$ cat config.mk
export PLATFORM = asap7
export DESIGN_NAME = psum_collector
export DESIGN_NICKNAME = d
export VERILOG_FILES = /design/src/rtl/psum_collector_pkg.sv /design/src/rtl/psum_fifo.sv /design/src/rtl/psum_collector.sv
export SDC_FILE = /design/constraint.sdc
export NUM_CORES = 1
export LEC_CHECK = 0
export ABC_AREA = 1
export BUFFER_PORTS_ARGS = -buffer_cell BUFx2_ASAP7_75t_R
export CORE_ASPECT_RATIO = 0.9
export CORE_MARGIN = 1
export CORE_UTILIZATION = 55
export CORNER = BC
export DETAILED_ROUTE_END_ITERATION = 12
export PLACE_DENSITY = 0.84
export SLEW_MARGIN = 15
export SYNTH_ARGS = -nofsm -noshare
export SYNTH_HDL_FRONTEND = slang
export SYNTH_SLANG_ARGS = --single-unit
$ cat constraint.sdc
# times in ps, capacitances in fF
create_clock -name clk -period 315 [get_ports clk]
set_input_delay 15.75 -clock clk [delete_from_list [all_inputs] [get_ports clk]]
set_output_delay 15.75 -clock clk [all_outputs]
set_load 0.5 [all_outputs]
$ cat src/rtl/psum_collector_pkg.sv
// Shared types for the psum collection path: the adder-tree beat tag and the
// collector FSM state encoding.
package psum_collector_pkg;

    // Beat tag carried alongside every partial sum from the adder trees.
    typedef enum logic [1:0] {
        INVALID = 2'd0,
        VALID   = 2'd1,
        CNN_FIN = 2'd2,
        COMPL   = 2'd3
    } PE_STATE;

    // Collector control state.
    typedef enum logic [1:0] {
        IDLE  = 2'd0,
        ACCUM = 2'd1,
        DRAIN = 2'd2,
        DONE  = 2'd3
    } COLLECT_STATE;

endpackage

$ cat src/rtl/psum_fifo.sv
// Show-ahead result FIFO for psum_collector. Plain storage only: the caller
// decides what to push. A push into a full FIFO is accepted only when a pop
// happens in the same cycle; otherwise it is ignored.
module psum_fifo #(
    parameter int WIDTH = 8,
    parameter int DEPTH = 4,
    parameter int CNT_W = $clog2(DEPTH) + 1
) (
    input  logic             clk,
    input  logic             reset,
    input  logic             push,
    input  logic [WIDTH-1:0] push_data,
    input  logic             pop,
    output logic             full,
    output logic             empty,
    output logic [CNT_W-1:0] count,
    output logic [WIDTH-1:0] head
);

    localparam int PTR_W = $clog2(DEPTH);

    logic [WIDTH-1:0] mem_q [DEPTH];
    logic [PTR_W-1:0] wr_ptr_q, rd_ptr_q;
    logic [CNT_W-1:0] count_q, count_d;
    logic             do_push, do_pop;

    assign full    = (count_q == CNT_W'(DEPTH));
    assign empty   = (count_q == '0);
    assign count   = count_q;
    assign do_pop  = pop && !empty;
    assign do_push = push && (!full || do_pop);
    // Head reads as zero when empty so data_out is clean after reset.
    assign head    = empty ? '0 : mem_q[rd_ptr_q];

    // Occupancy update from the accepted push/pop pair.
    always_comb begin
        count_d = count_q;
        case ({do_push, do_pop})
            2'b10:   count_d = count_q + 1'b1;
            2'b01:   count_d = count_q - 1'b1;
            default: count_d = count_q;
        endcase
    end

    // Pointers and count; pointers wrap naturally since DEPTH is a power of two.
    always_ff @(posedge clk or posedge reset) begin
        if (reset) begin
            wr_ptr_q <= '0;
            rd_ptr_q <= '0;
            count_q  <= '0;
        end else begin
            if (do_push) wr_ptr_q <= wr_ptr_q + 1'b1;
            if (do_pop)  rd_ptr_q <= rd_ptr_q + 1'b1;
            count_q <= count_d;
        end
    end

    // Storage write; contents need no reset because head is masked when empty.
    always_ff @(posedge clk) begin
        if (do_push) mem_q[wr_ptr_q] <= push_data;
    end

endmodule

$ cat src/rtl/psum_collector.sv
// psum_collector: reduces the adder-tree (status, data) beat stream into
// saturated output pixels, queues them, and hands them out over valid/ready.
// Optional macro PSUM_RELU_EN clamps negative results to zero before queueing.
module psum_collector
    import psum_collector_pkg::*;
#(
    parameter int DATA_WID   = 8,
    parameter int ACC_WID    = 20,
    parameter int OUT_WID    = 8,
    parameter int FIFO_DEPTH = 4
) (
    input  logic                       clk,
    input  logic                       reset,
    input  logic [1:0]                 status_in,
    input  logic signed [DATA_WID-1:0] data_in,
    output logic                       stall_out,
    output logic                       out_valid,
    input  logic                       out_ready,
    output logic signed [OUT_WID-1:0]  data_out,
    output logic                       done,
    output logic                       overflow,
    output logic                       err_partial
);

    localparam int CNT_W = $clog2(FIFO_DEPTH) + 1;
    localparam logic signed [ACC_WID-1:0] SAT_MAX =
        ACC_WID'((64'sd1 <<< (OUT_WID - 1)) - 64'sd1);
    localparam logic signed [ACC_WID-1:0] SAT_MIN =
        ACC_WID'(-(64'sd1 <<< (OUT_WID - 1)));

    COLLECT_STATE              state_q, state_d;
    PE_STATE                   status;
    logic signed [ACC_WID-1:0] acc_q, acc_d;
    logic signed [ACC_WID-1:0] data_ext, acc_sum, close_sum;
    logic signed [OUT_WID-1:0] sat_val, push_val;
    logic                      push, err_set, ovf_set, pop;
    logic                      fifo_full, fifo_empty;
    logic [CNT_W-1:0]          fifo_count;
    logic [OUT_WID-1:0]        fifo_head;

    assign status   = PE_STATE'(status_in);
    assign data_ext = ACC_WID'(data_in);
    assign acc_sum  = acc_q + data_ext;
    // In IDLE a closing beat is a single-beat window: its sum is the beat itself.
    assign close_sum = (state_q == IDLE) ? data_ext : acc_sum;

    // Clamp the closing sum into the signed output range, then apply optional ReLU.
    always_comb begin
        sat_val = close_sum[OUT_WID-1:0];
        if (close_sum > SAT_MAX)      sat_val = SAT_MAX[OUT_WID-1:0];
        else if (close_sum < SAT_MIN) sat_val = SAT_MIN[OUT_WID-1:0];
        push_val = sat_val;
`ifdef PSUM_RELU_EN
        if (sat_val[OUT_WID-1]) push_val = '0;
`else
`endif
    end

    // Next-state, accumulator update and push decision.
    always_comb begin
        state_d = state_q;
        acc_d   = acc_q;
        push    = 1'b0;
        err_set = 1'b0;
        case (state_q)
            IDLE: begin
                case (status)
                    VALID: begin
                        acc_d   = data_ext;
                        state_d = ACCUM;
                    end
                    CNN_FIN: push = 1'b1;
                    COMPL:   state_d = DRAIN;
                    default: ;
                endcase
            end
            ACCUM: begin
                case (status)
                    VALID: acc_d = acc_sum;
                    CNN_FIN: begin
                        push    = 1'b1;
                        acc_d   = '0;
                        state_d = IDLE;
                    end
                    COMPL: begin
                        err_set = 1'b1;
                        acc_d   = '0;
                        state_d = DRAIN;
                    end
                    default: ;
                endcase
            end
            DRAIN: begin
                if (fifo_empty) state_d = DONE;
            end
            DONE: state_d = IDLE;
            default: state_d = IDLE;
        endcase
    end

    // FSM, accumulator and sticky error flags.
    always_ff @(posedge clk or posedge reset) begin
        if (reset) begin
            state_q     <= IDLE;
            acc_q       <= '0;
            overflow    <= 1'b0;
            err_partial <= 1'b0;
        end else begin
            state_q     <= state_d;
            acc_q       <= acc_d;
            overflow    <= overflow | ovf_set;
            err_partial <= err_partial | err_set;
        end
    end

    assign pop     = out_valid && out_ready;
    // A full FIFO still takes a push when the head leaves in the same cycle.
    assign ovf_set = push && fifo_full && !pop;

    psum_fifo #(
        .WIDTH (OUT_WID),
        .DEPTH (FIFO_DEPTH),
        .CNT_W (CNT_W)
    ) u_fifo (
        .clk       (clk),
        .reset     (reset),
        .push      (push),
        .push_data (push_val),
        .pop       (out_ready),
        .full      (fifo_full),
        .empty     (fifo_empty),
        .count     (fifo_count),
        .head      (fifo_head)
    );

    assign out_valid = !fifo_empty;
    assign data_out  = fifo_head;
    assign stall_out = (fifo_count >= CNT_W'(FIFO_DEPTH - 1));
    assign done      = (state_q == DONE);

endmodule

==> results.toml, run 1 <==
[global_routing]
via_count_of_the_first_global_routing_pass = 4865
grt_start_max_net_pins = 32
grt.overflow.total = 0
grt_usage_pct = 9.654
grt_pass1_wl_um = 2261

[floorplan]
design.die.area_um2 = 182.2
die_height_um = 12.90
die_w_um = 14.12
rows = 40
initial_core_util_pct = 55.87
ios = 26
coreArea_um2 = 130.1

[clock_tree]
clock_tree.root_cell = "BUFx4_ASAP7_75t_R"
cts.clk_slew.worst_paths_ps = 16
tritoncts = "built"
ctsLongestPathBuffers = 2
clkSinkCount = 63
post_cts_resized = 0
cts-htree-levels = 3
clock_latency_ps = 47
cts_buffers = 9

[outcome]
run_status = "complete, no violations"

[critical_path]
reg2regPathDepth = 14
timing.critical_path.required_ps = 357
cp-start-kind = "register"
cp_endpoint_kind = "register"
path_class = "register to register"
worstPathMaxFanout = 7
critical_path_arrival_ps = 345

[finish]
n_antenna_cell = 0
finish.net_count = 675
nFillCells = 631
drive_gt1_share_pct = 25.08
syn_to_final_growth_pct = 9.771

[synthesis]
yosys_warnings = 1
synth_area_per_cell_um2 = 0.1209
postSynth.asyncResetShare_pct = 49.21
netlist_area_um2 = 72.67
synth_top_cell_area_share_pct = 16.17
ys_ff_latch = 63
netlist_top_cells_count = "INVx1_ASAP7_75t_R, AO21x1_ASAP7_75t_R, NOR2x1_ASAP7_75t_R, AOI21x1_ASAP7_75t_R, NAND2x1_ASAP7_75t_R"
post-synth-top-count-cell = "INVx1_ASAP7_75t_R"
synth_seq_area_share_pct = 29.01
post-synth-top-area-cell = "DFFASRHQNx1_ASAP7_75t_R"
synth_top_cells_by_area = "DFFASRHQNx1_ASAP7_75t_R, DFFHQNx1_ASAP7_75t_R, AOI21x1_ASAP7_75t_R, AO21x1_ASAP7_75t_R, NOR2x1_ASAP7_75t_R"
synth_cell_type_count = 35
post_syn_instances = 601
synth_ff_type = "DFFHQNx1_ASAP7_75t_R"

[detailed_routing]
route.detailed.wl_per_inst_um = 1.854
drt_pre_antenna_iters = 4
route.vias.total = 5274
initialDrtViolationCount = 64
drt.antenna.violating_nets = 0
drc_violations_left = 0
post_drt_via_cell_ratio = 7.070
total_detailed_routing_wirelength_um = 1383

[run]
max_cap_viol_count = 0

[timing]
fin_worst_skew_ps = 3.220
hold-worst-slack_ps = 3.783
layout_worst_path_cycle_share_pct = 96.41
pin_slew_with_the_least_headroom_to_its_limit_ps = 213.5
post-route-min-period_ps = 303.7
pins_over_their_slew_limit = 0
report.final.setup_viol = 0
max_clock_freq_ghz = 3.293
slew_headroom_pct = 33.28
timing.final.hold_violations = 0
grt_setup_unrepaired = "false"
worst_slack_ps = 11.31
setup-tns-final_ps = 0

[placement]
number_of_buffers_inserted_by_port_buffering = 25
dpl_worst_slack_ps = 6.052
place.gp.congestion = 0.5760
dp.final_hpwl_um = 1047

[power]
total_leakage_power_nw = 43.87
ir_drop_mv = 9.521
power.density_nw_per_um2 = 36580

[worst_hold_path]
hold_path.class = "input port to register"
hold_depth = 3
[critical path: stages, from the launching register on]
cell	delay [ps]
DFFASRHQNx1_ASAP7_75t_R	50
INVx1_ASAP7_75t_R	17
NAND2x1_ASAP7_75t_R	18
AOI21x1_ASAP7_75t_R	10
INVx1_ASAP7_75t_R	13
OAI21x1_ASAP7_75t_R	17
INVx1_ASAP7_75t_R	15
AOI21x1_ASAP7_75t_R	13
OAI21x1_ASAP7_75t_R	23
OAI21x1_ASAP7_75t_R	14
XNOR2x1_ASAP7_75t_R	22
NOR2x1_ASAP7_75t_R	16
OAI21x1_ASAP7_75t_R	29
AOI21x1_ASAP7_75t_R	28
AOI21x1_ASAP7_75t_R	10
[timing repair]
item / CTS / global route
setup buffers: 0 / 3
hold endpoints to repair: 2 / 1
endpoints found under the setup margin: 0 / 28
hold buffers: 1 / 1
[per-stage QoR]
| stage | area, um2 | total power (W) | std cells | util [%] |
|---|---|---|---|---|
| global route | 79.77 | 0.003015 | 746 | 61.33 |
| detailed placement | 77.26 | 0.002626 | 725 | 59.41 |
| finish | 79.77 | 0.002918 | 746 | 61.33 |
| global placement | 77.26 | 0.002600 | 725 | 59.41 |
| CTS | 79.37 | 0.002893 | 742 | 61.03 |
| floorplan | 73.98 | 0.002389 | 631 | - |
[path summary, 6_finish.rpt]
check / start / end / slack (ps)
min in group asynchronous: reset / u_fifo.count[2] / 20
max reg2reg: acc_q[5] / u_fifo.mem_q[0][6] / 11
min: data_in[3] / acc_q[3] / 4
max in group asynchronous: reset / acc_q[12] / 259
max: acc_q[5] / u_fifo.mem_q[0][6] / 11
min reg2reg: acc_q[19] / acc_q[19] / 43
[cell families (layout without fill, tap and decap cells)]
| group | Yosys count | in the layout | share of synthesized area (%) |
|---|---|---|---|
| adder cells (fa/ha/maj) | 1 | 1 | 0.2809 |
| flip-flops | 63 | 63 | 29.01 |
| buffers and inverters | 119 | 154 | 8.808 |
| XOR/XNOR | 46 | 46 | 10.23 |
| other | 1 | 31 | 0.06019 |
| AND/OR/NAND/NOR | 161 | 161 | 20.83 |
| AO/OA/AOI/OAI | 210 | 210 | 30.78 |
[registers in the layout (all words and copies together) (netlist names)]
signal           count
u_fifo.mem_q        32
acc_q               20
u_fifo.count         3
state_q              2
u_fifo.rd_ptr_q      2
u_fifo.wr_ptr_q      2
err_partial          1
overflow             1
[where the power goes]
| part | switching (W) | leakage [nW] | internal [W] |
|---|---|---|---|
| sequential | 0.000135 | 8.35 | 0.000568 |
| combinational | 0.00110 | 33.8 | 0.000847 |
| clock | 0.000115 | 1.68 | 0.000156 |
[routing by layer]
metal  vias to the layer above  routed length (um)  track usage, %
M7                           -                   0               0
M6                           0                   0               0
M5                           0                  22           2.312
M4                          25                 141           1.852
M3                         336                 706           20.36
M2                        2891                 513           22.34
M1                        2022                   -               -
[layout by cell type (no fill, tap or decap), types with 4 or more instances in the layout]
cell type / count
BUFx3_ASAP7_75t_R: 17
OAI21x1_ASAP7_75t_R: 28
DFFHQNx1_ASAP7_75t_R: 32
TIEHIx1_ASAP7_75t_R: 31
AOI22x1_ASAP7_75t_R: 6
XNOR2x2_ASAP7_75t_R: 14
BUFx2_ASAP7_75t_R: 29
XNOR2x1_ASAP7_75t_R: 4
DFFASRHQNx1_ASAP7_75t_R: 31
NAND3x1_ASAP7_75t_R: 5
NOR2x1_ASAP7_75t_R: 66
AO21x1_ASAP7_75t_R: 68
AND2x2_ASAP7_75t_R: 13
NAND2x1_ASAP7_75t_R: 51
AOI21x1_ASAP7_75t_R: 65
XOR2x2_ASAP7_75t_R: 28
AND3x1_ASAP7_75t_R: 11
NAND2x2_ASAP7_75t_R: 4
BUFx4_ASAP7_75t_R: 9
INVx1_ASAP7_75t_R: 89
OA21x2_ASAP7_75t_R: 35
[layout make-up]
type,instances,area (um2),share of cell area [%]
Multi-Input combinational cell,418,45.14,56.59
Sequential cell,63,21.08,26.43
Inverter,92,4.068,5.100
Timing Repair Buffer,46,3.747,4.697
Tap cell,80,2.333,2.925
Clock buffer,15,1.968,2.468
Tie cell,31,1.356,1.700
Clock inverter,1,0.07290,0.09139
No activity file was read; power rests on OpenSTA's default activity.
==> inputs of run 2 (changes only) <==
==> constraint.sdc (replaced) <==
# times in ps, capacitances in fF
create_clock -name clk -period 375 [get_ports clk]
set_input_delay 18.75 -clock clk [delete_from_list [all_inputs] [get_ports clk]]
set_output_delay 18.75 -clock clk [all_outputs]
set_load 0.5 [all_outputs]
==> results.toml, run 2 (synthesis gave the netlist of run 1 again) <==
[outcome]
run_status = "complete, no violations"

[placement]
dp.final_hpwl_um = 1050
number_of_buffers_inserted_by_port_buffering = 25
placed_standard_cell_area_um2 = 76.06
place.gp.congestion = 0.5612

[timing]
max_clock_freq_ghz = 3.050
pin_slew_with_the_least_headroom_to_its_limit_ps = 204.0
pins_over_their_slew_limit = 0
report.final.setup_viol = 0
grt_setup_unrepaired = "false"
slew_headroom_pct = 36.24
layout_worst_path_cycle_share_pct = 87.43
setup-tns-final_ps = 0
timing.final.hold_violations = 0
fin_worst_skew_ps = 3.198
hold-worst-slack_ps = 2.986
post-route-min-period_ps = 327.9

[floorplan]
rows = 40
coreArea_um2 = 130.1
ios = 26
die_height_um = 12.90
initial_core_util_pct = 55.87
design.die.area_um2 = 182.2
die_w_um = 14.12

[detailed_routing]
routed-wl-m3_um = 730
drt.antenna.violating_nets = 0
total_detailed_routing_wirelength_um = 1392
m4_length_um = 119
initialDrtViolationCount = 97
m2_layer_wirelength_in_the_final_routing_um = 516
drc_violations_left = 0
route.detailed.wl_per_inst_um = 1.909
post_drt_via_cell_ratio = 7.053
drt_pre_antenna_iters = 3
route.vias.total = 5142

[run]
max_cap_viol_count = 0

[critical_path]
crit_path_cell_trace = "INVx1, FAx1, NOR2x1, OAI21x1, OAI21x1, XNOR2x1, NAND2x1, NOR2x1, NAND2x1, NOR3x1, AOI21x1, AOI21x1, AOI21x1"
cpMostUsedCell = "AOI21x1_ASAP7_75t_R"
crit_start = "acc_q[1]"
worstPathMaxFanout = 7
reg2regPathDepth = 13
critical_path_arrival_ps = 361
slowest_delay_ps = 46
crit_path_slowest_cell = "DFFASRHQNx1_ASAP7_75t_R"
rr_startpoint = "acc_q[1]"
path_class = "register to register"
cp-start-kind = "register"
timing.critical_path.required_ps = 408
cp_endpoint_kind = "register"

[finish]
finalCoreUtilization_pct = 60.10
max_flop_register = "u_fifo.mem_q"
n_antenna_cell = 0
post-route-cell-area_um2 = 78.16
syn_to_final_growth_pct = 7.564
largest_register_ffs = 32
nFillCells = 642
finish.net_count = 658
most_common_library_cell_in_the_layout_ignoring_fill_and_taps = "INVx1_ASAP7_75t_R"
drive_gt1_share_pct = 23.11
area.sequential_um2 = 21.08
layout_common_cells = "INVx1_ASAP7_75t_R, AO21x1_ASAP7_75t_R, NOR2x1_ASAP7_75t_R"
area_occupied_by_multi_input_gates_um2 = 45.14

[global_routing]
grt_start_max_net_pins = 32
grt_usage_pct = 9.845
via_count_of_the_first_global_routing_pass = 4898
grt.overflow.total = 0
grt_pass1_wl_um = 2316

[power]
ir_drop_mv = 8.456
power.density_nw_per_um2 = 30850
p_total_w = 0.002412
total_leakage_power_nw = 42.43

[clock_tree]
clock_tree.root_cell = "BUFx4_ASAP7_75t_R"
clkSinkCount = 63
clock_latency_ps = 47
tritoncts = "built"
cts_buffers = 9
ctsLongestPathBuffers = 2
cts-htree-levels = 3
cts.clk_slew.worst_paths_ps = 16
post_cts_resized = 0

[worst_hold_path]
hold_path.class = "input port to register"
min-delay-start = "status_in[0]"
hold_depth = 3
==> run 2: cell count changes in the layout (fill, tap and decap cells not counted), sizes merged <==
cell,delta
BUF,-19
INV,+2
==> run 2: report_power, final <==
part	total (W)	internal (W)	switching [W]
sequential	0.000611	0.000477	0.000134
clock	0.000225	0.000125	0.000100
combinational	0.00158	0.000680	0.000895
total	0.00241	0.00128	0.00113
==> run 2: path summary, 6_finish.rpt <==
| path | to | slack (ps) |
|---|---|---|
| max in group asynchronous | acc_q[11] | 321 |
| setup reg to reg | u_fifo.mem_q[2][1] | 47 |
| hold / removal | state_q[1] | 3 |
| setup / recovery | u_fifo.mem_q[2][1] | 47 |
| hold reg to reg | acc_q[19] | 43 |
| min in group asynchronous | u_fifo.count[2] | 23 |
==> run 2: critical path: cells and delay by family (launching register included) <==
family	cells	cell delay, ps
XOR/XNOR	1	24
adder cells (fa/ha/maj)	1	44
AND/OR/NAND/NOR	5	68
buffers and inverters	1	23
flip-flops	1	46
AO/OA/AOI/OAI	5	105
==> run 2: metal layers <==
| metal | vias up | GRT usage (%) | part of all wire, % |
|---|---|---|---|
| M1 | 1989 | - | - |
| M2 | 2845 | 22.13 | 37 |
| M3 | 276 | 21.38 | 52 |
| M4 | 32 | 1.918 | 8.5 |
| M5 | 0 | 2.243 | 1.9 |
| M6 | 0 | 0 | 0 |
| M7 | - | 0 | 0 |
==> run 2: cell type report <==
class                      instances  area share, %
inverter                          92          5.204
multi-input combinational        418          57.75
tap                               80          2.985
sequential                        63          26.97
clock inverter                     3         0.3171
timing repair buffer              29          2.761
clock buffer                      13          2.276
tie                               31          1.735
==> run 2: per-stage QoR <==
stage | setup WS (ps) | std cells
2_1_floorplan | 76.47 | 631
3_3_place_gp | 60.27 | 712
3_5_place_dp | 54.67 | 712
4_1_cts | 49.31 | 729
5_1_grt | 35.03 | 729
6_report | 47.15 | 729
==> run 2: timing repair <==
action                                  in CTS  in global routing
setup buffers                                0                  0
endpoints found under the setup margin       0                  0
hold buffers                                 1                  0
endpoints found under the hold margin        1                  0
==> inputs of run 3 (changes only) <==
==> constraint.sdc (replaced) <==
# times in ps, capacitances in fF
create_clock -name clk -period 380 [get_ports clk]
set_input_delay 19 -clock clk [delete_from_list [all_inputs] [get_ports clk]]
set_output_delay 19 -clock clk [all_outputs]
set_load 0.5 [all_outputs]
==> results.toml, run 3 (synthesis gave the netlist of run 1 again) <==
[outcome]
run_status = "complete, no violations"

[clock_tree]
cts_buffers = 9
ctsLongestPathBuffers = 2
clkSinkCount = 63
clock_tree.root_cell = "BUFx4_ASAP7_75t_R"
clock_latency_ps = 47
cts_setup_buffers = 0
cts-htree-levels = 3
cts.clk_slew.worst_paths_ps = 18
tritoncts = "built"

[floorplan]
rows = 40
initial_core_util_pct = 55.87
ios = 26
coreArea_um2 = 130.1
die_height_um = 12.90
design.die.area_um2 = 182.2
die_w_um = 14.12

[critical_path]
timing.critical_path.required_ps = 414
path_class = "register to register"
worstPathMaxFanout = 7
critical_path_arrival_ps = 366
cp-start-kind = "register"
cp_endpoint_kind = "register"

[finish]
n_antenna_cell = 0
syn_to_final_growth_pct = 8.086
post-route-cell-area_um2 = 78.54
most_common_library_cell_in_the_layout_ignoring_fill_and_taps = "INVx1_ASAP7_75t_R"
max_flop_register = "u_fifo.mem_q"
finish.net_count = 656
finalCoreUtilization_pct = 60.39
nFillCells = 658
largest_register_ffs = 32
drive_gt1_share_pct = 22.87
layout_common_cells = "INVx1_ASAP7_75t_R, AO21x1_ASAP7_75t_R, NOR2x1_ASAP7_75t_R"
instances_no_fill = 727

[power]
power.density_nw_per_um2 = 30920
ir_drop_mv = 8.424
total_leakage_power_nw = 42.92

[placement]
place.gp.congestion = 0.5894
number_of_buffers_inserted_by_port_buffering = 25
placed_standard_cell_area_um2 = 75.89
placed_cells_incl_taps = 710
dp.final_hpwl_um = 1026

[timing]
pin_slew_with_the_least_headroom_to_its_limit_ps = 212.4
timing.final.hold_violations = 0
max_clock_freq_ghz = 3.014
report.final.setup_viol = 0
slew_headroom_pct = 33.62
setup-tns-final_ps = 0
layout_worst_path_cycle_share_pct = 87.31
pins_over_their_slew_limit = 0
grt_setup_unrepaired = "false"
fin_worst_skew_ps = 3.291
post-route-min-period_ps = 331.8

[run]
max_cap_viol_count = 0

[detailed_routing]
drt_pre_antenna_iters = 4
post_drt_via_cell_ratio = 7.098
initialDrtViolationCount = 65
route.detailed.wl_per_inst_um = 1.871
drc_violations_left = 0
drt.antenna.violating_nets = 0
total_detailed_routing_wirelength_um = 1360
route.vias.total = 5160

[global_routing]
via_count_of_the_first_global_routing_pass = 4820
grt_usage_pct = 9.550
grt_start_max_net_pins = 32
grt_pass1_wl_um = 2242
grt.overflow.total = 0

[worst_hold_path]
hold_path.class = "input port to register"
==> run 3: repair_timing <==
item	CTS	global route
hold buffers	1	0
gates resized for setup	0	0
endpoints found under the hold margin	1	0
==> run 3: worst paths after layout <==
| kind | start | end | slack [ps] | cells past startpoint |
|---|---|---|---|---|
| max | acc_q[1] | u_fifo.mem_q[3][0] | 48 | 13 |
| max reg2reg | acc_q[1] | u_fifo.mem_q[3][0] | 48 | 13 |
| min reg2reg | acc_q[19] | acc_q[19] | 44 | 1 |
| max in group asynchronous | reset | acc_q[13] | 323 | 2 |
| min | status_in[0] | state_q[1] | 5 | 3 |
| min in group asynchronous | reset | overflow | 19 | 2 |
==> run 3: power by group <==
part	switching (W)	internal (W)	total [W]	leakage, nW
Sequential	0.000142	0.000471	0.000613	8.35
Clock	0.0000995	0.000176	0.000275	2.30
Combinational	0.000872	0.000668	0.00154	32.3
Total	0.00111	0.00131	0.00243	42.9
==> run 3: final cells by class <==
class	instances	area, um2	share of cell area (%)
multi-input cells	418	45.14	57.47
flip-flops and latches	63	21.08	26.84
inverters	92	4.068	5.179
clock buffers	15	2.479	3.156
well taps	80	2.333	2.970
repair buffers	27	1.983	2.525
tie cells	31	1.356	1.726
clock inverters	1	0.1021	0.1299
==> run 3: routing by layer <==
layer / up-vias / GRT usage (%) / routed length, um
M1: 1984 / - / -
M2: 2881 / 22.07 / 519
M3: 266 / 20.09 / 705
M4: 29 / 1.852 / 110
M5: 0 / 2.405 / 24
M6: 0 / 0 / 0
M7: - / 0 / 0
==> run 3: per-stage QoR <==
step | power [W] | hold WS [ps] | setup WS (ps)
final | 0.002428 | 4.667 | 48.22
after global routing | 0.002509 | 3.689 | 36.02
after CTS | 0.002426 | 2.901 | 52.12
after detailed placement | 0.002153 | 43.43 | 51.14
after global placement | 0.002131 | 42.35 | 55.85
after floorplan | 0.001980 | 26.97 | 81.47
==> run 3: critical path: stages, from the launching register on <==
cell and delay [ps]:
DFFASRHQNx1_ASAP7_75t_R 46, INVx1_ASAP7_75t_R 23, FAx1_ASAP7_75t_R 44, NOR2x1_ASAP7_75t_R 19, OAI21x1_ASAP7_75t_R 16, OAI21x1_ASAP7_75t_R 15, XNOR2x1_ASAP7_75t_R 24, NAND2x1_ASAP7_75t_R 15
NOR2x1_ASAP7_75t_R 11, NAND2x1_ASAP7_75t_R 14, NOR3x1_ASAP7_75t_R 11, AOI21x1_ASAP7_75t_R 34, AOI21x1_ASAP7_75t_R 27, AOI21x1_ASAP7_75t_R 14
